**src/rtl/mc_pkg.sv**
```systemverilog
// Shared types and encodings for the multicycle control unit with interrupts.
package mc_pkg;

  typedef enum logic [2:0] {LOAD, ADD, SUB, AND, INC, NEG, XOR, COMP} alu_op_t;

  typedef enum logic [3:0] {
    RESET_S, FETCH, DECODE, R_EXEC, R_WB, MEM_ADDR, LW_READ, LW_WB,
    SW_WRITE, BEQ, JMP, CHECK, EXC_SAVE, EXC_JUMP
  } state_t;

  localparam logic [5:0] OP_RTYPE = 6'h00;
  localparam logic [5:0] OP_LW    = 6'h23;
  localparam logic [5:0] OP_SW    = 6'h2B;
  localparam logic [5:0] OP_BEQ   = 6'h04;
  localparam logic [5:0] OP_J     = 6'h02;

  localparam logic [5:0] FN_ADD = 6'h20;
  localparam logic [5:0] FN_SUB = 6'h22;
  localparam logic [5:0] FN_AND = 6'h24;
  localparam logic [5:0] FN_XOR = 6'h26;

  localparam logic [2:0] SRCB_B      = 3'd0;
  localparam logic [2:0] SRCB_FOUR   = 3'd1;
  localparam logic [2:0] SRCB_IMM    = 3'd2;
  localparam logic [2:0] SRCB_IMM_SH = 3'd3;

  localparam logic [1:0] PCSRC_ALU    = 2'd0;
  localparam logic [1:0] PCSRC_ALUOUT = 2'd1;
  localparam logic [1:0] PCSRC_JUMP   = 2'd2;
  localparam logic [1:0] PCSRC_EXC    = 2'd3;

  localparam logic [1:0] CAUSE_IRQ = 2'd0;
  localparam logic [1:0] CAUSE_INV = 2'd1;
  localparam logic [1:0] CAUSE_OVF = 2'd2;

  function automatic logic is_rfunct(input logic [5:0] f);
    return (f == FN_ADD) || (f == FN_SUB) || (f == FN_AND) || (f == FN_XOR);
  endfunction

  function automatic alu_op_t funct_op(input logic [5:0] f);
    case (f)
      FN_SUB:  return SUB;
      FN_AND:  return AND;
      FN_XOR:  return XOR;
      default: return ADD;
    endcase
  endfunction

endpackage

```
**src/rtl/irq_arbiter.sv**
```systemverilog
// Sticky pending register for the interrupt lines with mask, lowest-index
// priority select and one-hot acknowledge of the line latched at the boundary.
module irq_arbiter #(
  parameter int N_IRQ = 4
) (
  input  logic             clock,
  input  logic             reset,
  input  logic [N_IRQ-1:0] irq,
  input  logic [N_IRQ-1:0] irq_mask,
  input  logic             take,
  input  logic             ack_en,
  output logic             pending,
  output logic [1:0]       sel_idx,
  output logic [N_IRQ-1:0] irq_ack
);

  logic [N_IRQ-1:0] pend_q, pend_d, eff;
  logic [2:0]       sel, svc_q, svc_d;

  assign eff     = pend_q & irq_mask;
  assign pending = |eff;
  assign sel_idx = sel[1:0];

  // Scan from the top so the lowest active index is the last one written.
  always_comb begin
    sel = '0;
    for (int i = N_IRQ - 1; i >= 0; i--) begin
      if (eff[i]) sel = 3'(i);
    end
  end

  for (genvar gi = 0; gi < N_IRQ; gi++) begin : g_ack
    assign irq_ack[gi] = ack_en && (svc_q == 3'(gi));
  end

  // A line still requesting in its ack cycle stays pending.
  always_comb begin
    pend_d = (pend_q & ~irq_ack) | irq;
    svc_d  = take ? sel : svc_q;
  end

  always_ff @(posedge clock or negedge reset) begin
    if (!reset) begin
      pend_q <= '0;
      svc_q  <= '0;
    end else begin
      pend_q <= pend_d;
      svc_q  <= svc_d;
    end
  end

endmodule

```
**src/rtl/mc_ctrl_irq.sv**
```systemverilog
// Multicycle MIPS-subset control unit with memory wait states, masked
// external interrupts taken at instruction boundaries, and precise exceptions.
module mc_ctrl_irq
  import mc_pkg::*;
#(
  parameter int N_IRQ    = 4,
  parameter int MEM_WAIT = 1,
  parameter int STATE_W  = 4
) (
  input  logic               clock,
  input  logic               reset,
  input  logic [5:0]         opcode,
  input  logic [5:0]         funct,
  input  logic               zero,
  input  logic               overflow,
  input  logic [N_IRQ-1:0]   irq,
  input  logic [N_IRQ-1:0]   irq_mask,
  output logic               PCWrite,
  output logic               IorD,
  output logic               wr,
  output logic               IRWrite,
  output logic               ALUSrcA,
  output logic               AWrite,
  output logic               BWrite,
  output logic               AOWR,
  output logic               RegDst,
  output logic               MemtoReg,
  output logic               RegWrite,
  output logic [2:0]         ALUSrcB,
  output logic [2:0]         ALUOp,
  output logic [1:0]         PCSource,
  output logic               EPCWrite,
  output logic               CauseWrite,
  output logic [3:0]         cause,
  output logic [N_IRQ-1:0]   irq_ack,
  output logic [STATE_W-1:0] Estado
);

  localparam int CW = (MEM_WAIT > 1) ? $clog2(MEM_WAIT) : 1;

  state_t        state_q, state_d;
  logic [CW-1:0] cnt_q, cnt_d;
  logic [3:0]    cause_q, cause_d;
  logic          wait_last, take, ack_en, pending, irq_cause;
  logic [1:0]    sel_idx;

  irq_arbiter #(.N_IRQ(N_IRQ)) u_arb (
    .clock    (clock),
    .reset    (reset),
    .irq      (irq),
    .irq_mask (irq_mask),
    .take     (take),
    .ack_en   (ack_en),
    .pending  (pending),
    .sel_idx  (sel_idx),
    .irq_ack  (irq_ack)
  );

  assign wait_last = (cnt_q == CW'(MEM_WAIT - 1));
  assign irq_cause = (cause_q[3:2] == CAUSE_IRQ);
  assign Estado    = STATE_W'(state_q);

  always_comb begin
    state_d    = state_q;
    cnt_d      = cnt_q;
    cause_d    = cause_q;
    take       = 1'b0;
    ack_en     = 1'b0;
    PCWrite    = 1'b0;
    IorD       = 1'b0;
    wr         = 1'b0;
    IRWrite    = 1'b0;
    ALUSrcA    = 1'b0;
    AWrite     = 1'b0;
    BWrite     = 1'b0;
    AOWR       = 1'b0;
    RegDst     = 1'b0;
    MemtoReg   = 1'b0;
    RegWrite   = 1'b0;
    ALUSrcB    = SRCB_B;
    ALUOp      = LOAD;
    PCSource   = PCSRC_ALU;
    EPCWrite   = 1'b0;
    CauseWrite = 1'b0;
    cause      = '0;
    case (state_q)
      RESET_S: state_d = FETCH;
      FETCH: begin
        ALUSrcB = SRCB_FOUR;
        ALUOp   = ADD;
        if (wait_last) begin
          IRWrite = 1'b1;
          PCWrite = 1'b1;
          cnt_d   = '0;
          state_d = DECODE;
        end else begin
          cnt_d = cnt_q + CW'(1);
        end
      end
      DECODE: begin
        AWrite  = 1'b1;
        BWrite  = 1'b1;
        AOWR    = 1'b1;
        ALUSrcB = SRCB_IMM_SH;
        ALUOp   = ADD;
        if (opcode == OP_RTYPE && is_rfunct(funct)) state_d = R_EXEC;
        else if (opcode == OP_LW || opcode == OP_SW) state_d = MEM_ADDR;
        else if (opcode == OP_BEQ)                   state_d = BEQ;
        else if (opcode == OP_J)                     state_d = JMP;
        else begin
          cause_d = {CAUSE_INV, 2'd0};
          state_d = EXC_SAVE;
        end
      end
      R_EXEC: begin
        ALUSrcA = 1'b1;
        AOWR    = 1'b1;
        ALUOp   = funct_op(funct);
        if (overflow && (funct == FN_ADD || funct == FN_SUB)) begin
          cause_d = {CAUSE_OVF, 2'd0};
          state_d = EXC_SAVE;
        end else begin
          state_d = R_WB;
        end
      end
      R_WB: begin
        RegDst   = 1'b1;
        RegWrite = 1'b1;
        state_d  = CHECK;
      end
      MEM_ADDR: begin
        ALUSrcA = 1'b1;
        ALUSrcB = SRCB_IMM;
        ALUOp   = ADD;
        AOWR    = 1'b1;
        state_d = (opcode == OP_LW) ? LW_READ : SW_WRITE;
      end
      LW_READ: begin
        IorD = 1'b1;
        if (wait_last) begin
          cnt_d   = '0;
          state_d = LW_WB;
        end else begin
          cnt_d = cnt_q + CW'(1);
        end
      end
      LW_WB: begin
        MemtoReg = 1'b1;
        RegWrite = 1'b1;
        state_d  = CHECK;
      end
      SW_WRITE: begin
        IorD    = 1'b1;
        wr      = 1'b1;
        state_d = CHECK;
      end
      BEQ: begin
        ALUSrcA  = 1'b1;
        ALUOp    = SUB;
        PCSource = PCSRC_ALUOUT;
        PCWrite  = zero;
        state_d  = CHECK;
      end
      JMP: begin
        PCSource = PCSRC_JUMP;
        PCWrite  = 1'b1;
        state_d  = CHECK;
      end
      CHECK: begin
        if (pending) begin
          take    = 1'b1;
          cause_d = {CAUSE_IRQ, sel_idx};
          cause   = cause_d;
          state_d = EXC_SAVE;
        end else begin
          state_d = FETCH;
        end
      end
      EXC_SAVE: begin
        EPCWrite   = 1'b1;
        CauseWrite = 1'b1;
        cause      = cause_q;
        // Interrupts resume at the next instruction; faults re-point at the culprit.
        if (!irq_cause) begin
          ALUSrcB = SRCB_FOUR;
          ALUOp   = SUB;
        end
        state_d = EXC_JUMP;
      end
      EXC_JUMP: begin
        PCSource = PCSRC_EXC;
        PCWrite  = 1'b1;
        cause    = cause_q;
        ack_en   = irq_cause;
        state_d  = FETCH;
      end
      default: state_d = RESET_S;
    endcase
  end

  always_ff @(posedge clock or negedge reset) begin
    if (!reset) begin
      state_q <= RESET_S;
      cnt_q   <= '0;
      cause_q <= '0;
    end else begin
      state_q <= state_d;
      cnt_q   <= cnt_d;
      cause_q <= cause_d;
    end
  end

endmodule
```
**config.mk**
```make
export PLATFORM = ihp-sg13g2
export DESIGN_NAME = mc_ctrl_irq
export DESIGN_NICKNAME = d
export VERILOG_FILES = /design/src/rtl/mc_pkg.sv /design/src/rtl/irq_arbiter.sv /design/src/rtl/mc_ctrl_irq.sv
export SDC_FILE = /design/constraint.sdc
export NUM_CORES = 1
export LEC_CHECK = 0
export BUFFER_PORTS_ARGS = -buffer_cell sg13g2_buf_2
export CAP_MARGIN = 5
export CORE_UTILIZATION = 50
export CTS_BUF_LIST = sg13g2_buf_4 sg13g2_buf_8
export DETAILED_ROUTE_END_ITERATION = 6
export PLACE_DENSITY_LB_ADDON = 0.12
export SLEW_MARGIN = 20
export SYNTH_ARGS = -nofsm -noshare
export SYNTH_HDL_FRONTEND = slang
export SYNTH_SLANG_ARGS = --single-unit
```
**constraint.sdc**
```tcl
create_clock -name clock -period 1.2 [get_ports clock]
set_input_delay 0.06 -clock clock [delete_from_list [all_inputs] [get_ports clock]]
set_output_delay 0.06 -clock clock [all_outputs]
set_load 0.01 [all_outputs]
```
==> out/results.tsv, run 1 <==
metric	value	unit
fin util	76.30	%
Worst Setup End Kind	flip-flop	
Clock Power Share	7.4	%
worst-margin pin slew	0.2187	ns
Hold Path Class	in2reg	
synth warn	1	
reg2reg setup slack	0.04	ns
Post-Route WL	6.134	mm
Seq pwr share	33.5	%
CP max stage delay	0.23	ns
# Taps	0	
Area contributors post-synth	dfrbpq_1, o21ai_1, nor2_1	
Net Sw Power	1.035	mW
sw frac	38.02	%
Cell Int Power	1.688	mW
Pleak	76.89	nW
CP startpoint kind	flip-flop	
Die Ht	100.4	um
area leader, netlist	dfrbpq_1	
# diodes	0	
Metal3 routed WL	2.431	mm
GRT Util Overall	8.235	%
Area growth syn-to-layout	39.66	%
CP arrival	1.23	ns
worst-path maximum fanout	5	
routed len/inst	23.78	um
IO Count	57	
H-tree Lvls	1	
unrepaired setup endpoints after global routing	yes	
highest-delay cell along the critical path	dfrbpq_2	
clk buf depth	2	
vias per std cell	5.953	
GR Util Metal4	0	%
post-synth top area share	32.04	%
WL Metal4	321	um
Metal3 Use GR	11.83	%
total negative slack	0	ns
register area share after synthesis	32.04	%
Power Density	910.6	nW/um^2
clock sink count	14	
Most used DFF post-synth	dfrbpq_1	
FF-to-FF End	cause_q[1]$_DFFE_PN0P_	
largest net degree at the start of global routing	9	
final hold violations	0	
Comb pwr share	59.2	%
final slew viol count	0	
Starting Density	54.63	%
grt Metal2 use	22.41	%
total power	2.723	mW
1st-pass router iterations	4	
Core Region	3919	sq um
synth unique cells	34	
FF-to-FF Start	Estado[1]$_DFF_PN0_	
Max VDD drop	0.01021	V
max frequency	0.8615	GHz
DRT Metal2 WL	3.381	mm
Cell Area, Synth	2141	sq um
vias in the first global route	1508	
pins over their fanout limit	0	
TritonCTS clock tree	built	
Period minus WS final	1.161	ns
WS Path Type	reg2reg	
Worst Setup SP	Estado[1]$_DFF_PN0_	
antenna violations before repair	0	
drt drc	0	
DR iter-0 viols	127	
Port Buffers	55	
share of layout cells above drive strength 1	34.88	%
first-pass GRT wire length	9.158	mm
CP cell instances	buf_1 > nor2b_2 > and2_1 > a22oi_1 > nand3b_1 > or2_1 > a21o_1	
Critical Path RT	1.27	ns
insertion delay to the later sink of the worst-skew pair	0.18	ns
global route hottest layer	Metal2	
Mapped Cells	170	
clk_skew	0.004889	ns
Avg Cell Area, Syn	12.59	sq um
root buf cell	buf_4	
Final ANT Viol Nets	0	
Die ar.	10090	sq um
# Max-Cap Violations	0	
RD Place Congestion	0.4962	
cts bufs inserted	3	
num rows	16	
Slew Limit Headroom	91.28	%
Post-DP HPWL	4.752	mm
Final Cycle Share	96.74	%
syn nets	194	
CTS hold repair buffers	0	
Synth Register Bits	14	
Via Count	1536	
Reg2Reg Depth	7	
GRT Residual Overflow	0	
Final #Nets	284	
run status	finished clean	
Clk pin slew, worst setup/hold paths	0.06	ns
Horiz. Die Dim	100.4	um
Setup-failing EPs final	0	
Worst Setup EP	cause_q[1]$_DFFE_PN0P_	
[critical path: cells and delay by family, from the launching register on]
family / cells / cell delay [ns]
flip-flops: 1 / 0.23
buffers and inverters: 1 / 0.10
AO/OA/AOI/OAI: 2 / 0.18
AND/OR/NAND/NOR: 4 / 0.55
[power by group through the flow]
stage	clock [mW]	combinational (mW)	sequential (mW)
2_1_floorplan	0	0.825	0.895
3_3_place_gp	0	1.28	0.928
3_5_place_dp	0	1.30	0.935
4_1_cts	0.204	1.41	0.901
5_1_grt	0.218	1.76	0.923
6_report	0.201	1.61	0.911
[per-stage QoR]
step | hold slack (ns) | cell area (sq um) | setup slack (ns) | cells
floorplan | 0.1533 | 2141 | 0.1089 | 170
global placement | 0.2167 | 2691 | 0.05934 | 233
detailed placement | 0.2228 | 2691 | 0.02579 | 233
CTS | 0.02791 | 2816 | -0.002845 | 245
global route | 0.03612 | 2990 | -0.04965 | 258
finish | 0.03117 | 2990 | 0.03917 | 258
[sequential cells by signal, summed over array words and instances (netlist names)]
signal	cells
cause_q	4
Estado	4
u_arb.pend_q	4
u_arb.svc_q	2
[final cells by class]
type / instances / area (sq um)
Clock buffer: 3 / 43.55
Timing Repair Buffer: 94 / 863.7
Sequential cell: 14 / 693.1
Multi-Input combinational cell: 132 / 1295
Fill cell: 201 / 929.0
Inverter: 14 / 87.09
Tie cell: 1 / 7.258
[kinds of logic (layout without fill, tap and decap cells)]
logic type	Yosys count	count (layout)	share of synthesized area, %
other	1	1	0.3390
AO/OA/AOI/OAI	44	44	20.42
flip-flops	14	14	32.04
multiplexers	1	1	0.8475
AND/OR/NAND/NOR	87	87	38.05
buffers and inverters	23	111	8.306
[metal layers]
layer	part of all wire (%)	up-vias
Metal5	0	-
Metal3	40	65
Metal4	5.2	0
Metal2	55	710
Metal1	-	761
[synth_stat cells, drive strengths merged (2+ instances only)]
cell type,count
a21o,7
a21oi,10
a22oi,4
and2,8
and3,5
buf,9
dfrbpq,14
inv,14
nand2,16
nand2b,5
nand3,5
nand3b,4
nor2,20
nor2b,8
nor3,6
nor4,2
o21ai,22
or2,4
[placed cells by master (no fill, tap or decap), types with 2 or more instances in the layout]
cell type / Yosys / layout
and2_1: 8 / 7
nand2b_1: 5 / 5
or2_1: 3 / 3
nand3_1: 5 / 5
buf_8: 1 / 4
buf_4: 1 / 4
dfrbpq_2: 0 / 4
and3_1: 5 / 5
inv_1: 10 / 10
a21o_1: 7 / 7
nor2_1: 18 / 17
nand2_1: 15 / 15
buf_2: 1 / 60
nor2b_2: 1 / 5
o21ai_1: 22 / 22
nor2_2: 2 / 3
a22oi_1: 4 / 4
buf_1: 6 / 29
nor3_1: 6 / 6
nand3b_1: 4 / 4
dfrbpq_1: 14 / 10
inv_2: 3 / 3
a21oi_1: 10 / 9
nor2b_1: 7 / 3
nor4_2: 2 / 2
[worst min path at each step]
stage,from,endpoint,cells after the start
2_1_floorplan,irq[0],u_arb.pend_q[0]$_DFF_PN0_,2
3_3_place_gp,irq[3],u_arb.pend_q[3]$_DFF_PN0_,3
3_5_place_dp,irq[3],u_arb.pend_q[3]$_DFF_PN0_,3
4_1_cts,irq[3],u_arb.pend_q[3]$_DFF_PN0_,3
5_1_grt,irq[3],u_arb.pend_q[3]$_DFF_PN0_,3
6_report,irq[3],u_arb.pend_q[3]$_DFF_PN0_,3
[timing repair]
item / 4_1_cts / 5_1_grt
pin swaps: 1 / 7
endpoints found under the setup margin: 10 / 14
gates resized for setup: 6 / 17
setup buffers: 9 / 13
cloned: 0 / 0
No activity file was read; power rests on OpenSTA's default activity.
==> run 2: changes to the inputs <==
Settings changed: CELL_PAD_IN_SITES_DETAIL_PLACEMENT set to 0, CELL_PAD_IN_SITES_GLOBAL_PLACEMENT set to 1, CORE_UTILIZATION 50 to 37.
==> run 2 against run 1 <==
The flow now finishes with violations (setup timing). Wire length decreased by 0.62%. Design area rose by 1.5%. First-iteration DRC count decreased by 47%. Setup slack got worse by 0.048 ns. Clock skew down 0.0011 ns. Critical path type is now reg2out. Highest routed layer unchanged.
==> out/results.tsv, run 2 (same netlist as run 1, synthesis figures left out) <==
metric	value	unit	change
run status	complete, but fails checks		
failing checks	setup timing		
share of layout cells above drive strength 1	36.15	%	+1.3 points
Worst Setup End Kind	primary output		
cell family with most CP delay	compound AO/OA/AOI/OAI gates		
GRT Util Overall	6.539	%	-1.7 points
Hold Path Class	in2reg		
Starting Density	39.56	%	-15 points
vias in the first global route	1488		-1.3%
Via Count	1445		-5.9%
max frequency	0.8269	GHz	-4.0%
Power Density	920.0	nW/um^2	+1.0%
Port Buffers	55		unchanged
H-tree Lvls	1		unchanged
post-placement setup slack	0.06000	ns	+0.03421 ns
WS Path Type	reg2out		
hold endpoint	u_arb.pend_q[1]$_DFF_PN0_		
Final ANT Viol Nets	0		unchanged
Area growth syn-to-layout	41.70	%	
Fillers	335		+67%
Setup-failing EPs final	2		+2
most common library cell in the layout ignoring fill and taps	buf_2		
FF-to-FF End	cause_q[3]$_DFFE_PN0P_		
CP arrival	1.15	ns	-0.08 ns
1st-pass router iterations	4		unchanged
clock sink count	14		unchanged
unrepaired setup endpoints after global routing	yes		
largest net degree at the start of global routing	9		unchanged
CP max stage delay	0.22	ns	about the same
pins over their fanout limit	0		unchanged
GRT Residual Overflow	0		unchanged
Die ar.	12340	sq um	+22%
DR iter-0 viols	67		-47%
Post-DP HPWL	4.811	mm	+1.2%
Final #Nets	286		+0.70%
CP cell instances	buf_8 > nand2b_1 > or2_1 > a221oi_1 > a21o_1 > buf_2		
Final Cycle Share	100.8	%	+4.0 points
FF-to-FF Start	Estado[1]$_DFF_PN0_		
first-pass GRT wire length	9.129	mm	-0.32%
# Max-Cap Violations	0		unchanged
Multi-input gate area	1312	sq um	+1.3%
fin worst setup slack	-0.009304	ns	-0.04848 ns
Period minus WS final	1.209	ns	+0.04848 ns
fin area	3034	sq um	+1.5%
insertion delay to the later sink of the worst-skew pair	0.17	ns	about the same
drt drc	0		unchanged
CTS hold repair buffers	0		unchanged
IO Count	57		unchanged
final slew viol count	0		unchanged
worst-path maximum fanout	6		+1
most frequent cells in the layout	buf_2, buf_1, o21ai_1		
vias per std cell	5.558		-6.6%
num rows	19		+3
WP buf/inv	2		+1
Hold Crit Depth	3		unchanged
Pleak	164.1	nW	+110%
final hold violations	0		unchanged
CP startpoint kind	flip-flop		
Slew Limit Headroom	89.92	%	-1.4 points
reg2reg setup slack	-0.009	ns	-0.05 ns
Post-Route WL	6.096	mm	-0.62%
Placed Area	2720	sq um	+1.1%
Die Ht	111.1	um	+11%
root buf cell	buf_4		
Core Region	5412	sq um	+38%
clk buf depth	2		unchanged
TritonCTS clock tree	built		
cts bufs inserted	3		unchanged
antenna violations before repair	0		unchanged
routed len/inst	23.45	um	-1.4%
highest-delay cell along the critical path	dfrbpq_2		
FF+latch area	693.1	sq um	unchanged
fin util	56.05	%	-20 points
Horiz. Die Dim	111.1	um	+11%
worst-margin pin slew	0.2527	ns	+0.03397 ns
total negative slack	-0.01488	ns	-0.01488 ns
clk_skew	0.003788	ns	-0.001101 ns
RD Place Congestion	0.5514		+11%
Clk pin slew, worst setup/hold paths	0.05	ns	about the same
# diodes	0		unchanged
Max VDD drop	0.01822	V	+79%
dpl cells	239		+2.6%
# Taps	0		unchanged
Reg2Reg Depth	8		+1
Finished Layout Cells	260		+0.78%
hold path startpoint	irq[1]		
Critical Path RT	1.14	ns	-0.13 ns
-- run 2: cell types whose count changed in the layout (fill, tap and decap cells not counted), sizes merged --
cell and delta:
buf +2
-- run 2: metrics by stage --
step / total power [mW] / hold slack (ns)
final: 2.791 / 0.04049
after global routing: 2.990 / 0.04180
after floorplan: 1.720 / 0.1533
after CTS: 2.542 / 0.03547
after global placement: 2.236 / 0.2182
after detailed placement: 2.255 / 0.2219
-- run 2: area by class of cell --
class | instances | share of cell area (%)
clock buffer | 3 | 1.435
inverter | 14 | 2.990
multi-input combinational | 132 | 43.24
sequential | 14 | 22.85
tie | 1 | 0.2392
timing repair buffer | 96 | 29.25
-- run 2: power breakdown --
group | total, mW | internal, mW | switching, mW
Clock | 0.185 | 0.0923 | 0.0928
Sequential | 0.936 | 0.816 | 0.119
Combinational | 1.67 | 0.822 | 0.848
Total | 2.79 | 1.73 | 1.06
-- run 2: tightest hold or removal path, stage by stage --
cell	delay [ns]
buf_2	0.06
inv_1	0.03
o21ai_1	0.03
-- run 2: how the worst max path moves through the flow --
| stage | startpoint | to | slack, ns | cells past startpoint |
|---|---|---|---|---|
| after detailed placement | Estado[2]$_DFF_PN0_ | PCWrite | 0.06 | 7 |
| after global placement | Estado[1]$_DFF_PN0_ | cause_q[3]$_DFFE_PN0P_ | 0.07 | 7 |
| after global routing | Estado[2]$_DFF_PN0_ | cause[0] | -0.09 | 6 |
| after floorplan | Estado[3]$_DFF_PN0_ | u_arb.pend_q[0]$_DFF_PN0_ | 0.11 | 6 |
| final | Estado[2]$_DFF_PN0_ | cause[0] | -0.009 | 6 |
| after CTS | Estado[1]$_DFF_PN0_ | cause[0] | 0.02 | 6 |
-- run 2: timing repair --
item                                    in CTS  in global routing
pin swaps                                    1                 10
endpoints found under the setup margin      14                 17
setup buffers                                4                 14
resized for setup                           10                 16
-- run 2: metal layers --
metal	global-route usage, %	wire [um]
Metal5	0	0
Metal4	0	117
Metal3	11.13	2788
Metal2	15.54	3190
==> run 3: changes to the inputs <==
Settings changed: SKIP_LAST_GASP set to 1.
==> run 3 against run 2 <==
The flow still finishes with violations (setup timing). Clock skew about the same. Via count up 1.5%. Sequential power about the same. First-iteration DRC count up 16%. Wire length up 0.49%. Flip-flop and latch count unchanged. Count of clock-buffer cells in the layout unchanged. Maximum frequency down 0.49%. Sequential share of layout area up 0.15 points. Clock power about the same. Critical path type unchanged. Largest cell class unchanged.
==> out/results.tsv, run 3 (same netlist as run 1, synthesis figures left out) <==
metric	value	unit	change
Reg2Reg Depth	8		unchanged
Via Count	1466		+1.5%
cts bufs inserted	3		unchanged
run status	complete, but fails checks		
CTS hold repair buffers	0		unchanged
worst-path maximum fanout	5		-1
routed len/inst	23.56	um	+0.49%
Clock Power Share	6.7	%	about the same
Post-Route WL	6.126	mm	+0.49%
Critical Path RT	1.14	ns	about the same
H-tree Lvls	1		unchanged
Port Buffers	55		unchanged
Die ar.	12340	sq um	unchanged
Cell Int Power	1.705	mW	-1.5%
failing checks	setup timing		
max frequency	0.8229	GHz	-0.49%
Final #Nets	286		unchanged
fin worst setup slack	-0.01522	ns	-0.005915 ns
final hold violations	0		unchanged
final slew viol count	0		unchanged
Final Cycle Share	101.3	%	+0.49 points
first-pass GRT wire length	9.129	mm	unchanged
RD Place Congestion	0.5514		unchanged
reg2reg setup slack	0.01	ns	+0.02 ns
sw frac	38.26	%	+0.28 points
clk_skew	0.004254	ns	+0.0004654 ns
GRT Util Overall	6.539	%	unchanged
Starting Density	39.56	%	unchanged
Setup-failing EPs final	2		unchanged
Period minus WS final	1.215	ns	+0.005915 ns
root buf cell	buf_4		
antenna violations before repair	0		unchanged
FF+latch area	693.1	sq um	unchanged
pins over their fanout limit	0		unchanged
Die Ht	111.1	um	unchanged
Seq pwr share	33.9	%	+0.4 points
Worst Setup SP	Estado[1]$_DFF_PN0_		
post-placement setup slack	0.06000	ns	unchanged
DR iter-0 viols	78		+16%
CP arrival	1.16	ns	about the same
Worst Setup End Kind	primary output		
clock sink count	14		unchanged
Final ANT Viol Nets	0		unchanged
Post-DP HPWL	4.811	mm	unchanged
IO Count	57		unchanged
Slew Limit Headroom	89.88	%	about the same
Net Sw Power	1.056	mW	-0.33%
num rows	19		unchanged
WS Path Type	reg2out		
share of layout cells above drive strength 1	35.38	%	-0.77 points
Comb pwr share	59.4	%	-0.4 points
Hold Path Class	in2reg		
TritonCTS clock tree	built		
CP startpoint kind	flip-flop		
GRT Residual Overflow	0		unchanged
Max VDD drop	0.01823	V	about the same
# Taps	0		unchanged
FF-to-FF Start	Estado[1]$_DFF_PN0_		
most common library cell in the layout ignoring fill and taps	buf_2		
hold path startpoint	irq[1]		
WHS	0.04082	ns	+0.0003314 ns
Core Region	5412	sq um	unchanged
Horiz. Die Dim	111.1	um	unchanged
unrepaired setup endpoints after global routing	yes		
clk buf depth	2		unchanged
vias in the first global route	1488		unchanged
most frequent cells in the layout	buf_2, buf_1, o21ai_1		
drt drc	0		unchanged
1st-pass router iterations	4		unchanged
# Max-Cap Violations	0		unchanged
largest net degree at the start of global routing	9		unchanged
insertion delay to the later sink of the worst-skew pair	0.17	ns	about the same
Area growth syn-to-layout	40.76	%	
Clk pin slew, worst setup/hold paths	0.05	ns	about the same
Pleak	164.2	nW	about the same
Fillers	339		+1.2%
FF-to-FF End	cause_q[3]$_DFFE_PN0P_		
Power Density	916.2	nW/um^2	-0.41%
Multi-input gate area	1308	sq um	-0.28%
Hold Crit Depth	3		unchanged
vias per std cell	5.638		+1.5%
total power	2.761	mW	-1.1%
hold endpoint	u_arb.pend_q[1]$_DFF_PN0_		
worst-margin pin slew	0.2538	ns	+0.001098 ns
# diodes	0		unchanged
run 3: changes by cell type in the layout (fill, tap and decap cells not counted):
cell,previous run,this run
buf_1,31,32
buf_8,5,4
nand2_1,12,13
nand2_2,4,3
run 3: what timing repair did:
item / 4_1_cts / 5_1_grt
setup endpoints to repair: 14 / 17
setup buffers: 4 / 14
gates resized for setup: 10 / 13
pin swaps: 1 / 9
run 3: power by group through the flow:
stage,sequential [mW],clock [mW],combinational (mW)
after floorplan,0.895,0,0.825
after global placement,0.932,0,1.30
after detailed placement,0.936,0,1.32
after CTS,0.918,0.189,1.44
after global routing,0.948,0.205,1.80
final,0.936,0.185,1.64
run 3: layout make-up:
cell class / count / share of cell area, %
timing repair buffer: 96 / 28.90
clock buffer: 3 / 1.445
tie: 1 / 0.2408
multi-input combinational: 132 / 43.41
sequential: 14 / 23.00
inverter: 14 / 3.010
run 3: routing by layer:
metal   GRT usage [%]  vias to the layer above  wire, um
Metal2          15.54                      661      3164
Metal4              0                        0       191
Metal3          11.13                       39      2770
Metal5              0                        -         0
Metal1              -                      766         -
run 3: worst max-delay path by stage:
stage,to,slack [ns],depth (start not counted)
2_1_floorplan,u_arb.pend_q[0]$_DFF_PN0_,0.11,6
3_3_place_gp,cause_q[3]$_DFFE_PN0P_,0.07,7
3_5_place_dp,PCWrite,0.06,7
4_1_cts,cause[0],0.02,6
5_1_grt,PCWrite,-0.11,8
6_report,PCWrite,-0.02,8
run 3: critical path: stages (launching register included):
cell and delay [ns]:
dfrbpq_2 0.25, buf_8 0.10, buf_1 0.09, nor2b_2 0.11, nand2_1 0.12, o21ai_1 0.06
nand2_1 0.09, o21ai_1 0.06, buf_2 0.11
run 3: metrics by stage:
| stage | cells | utilization (%) | cell area (sq um) | setup TNS (ns) |
|---|---|---|---|---|
| after floorplan | 170 | - | 2141 | 0 |
| after global routing | 260 | 55.68 | 3014 | -0.5963 |
| after CTS | 246 | 52.50 | 2841 | 0 |
| final | 260 | 55.68 | 3014 | -0.02339 |
| after detailed placement | 239 | 50.25 | 2720 | 0 |
| after global placement | 239 | 50.25 | 2720 | 0 |
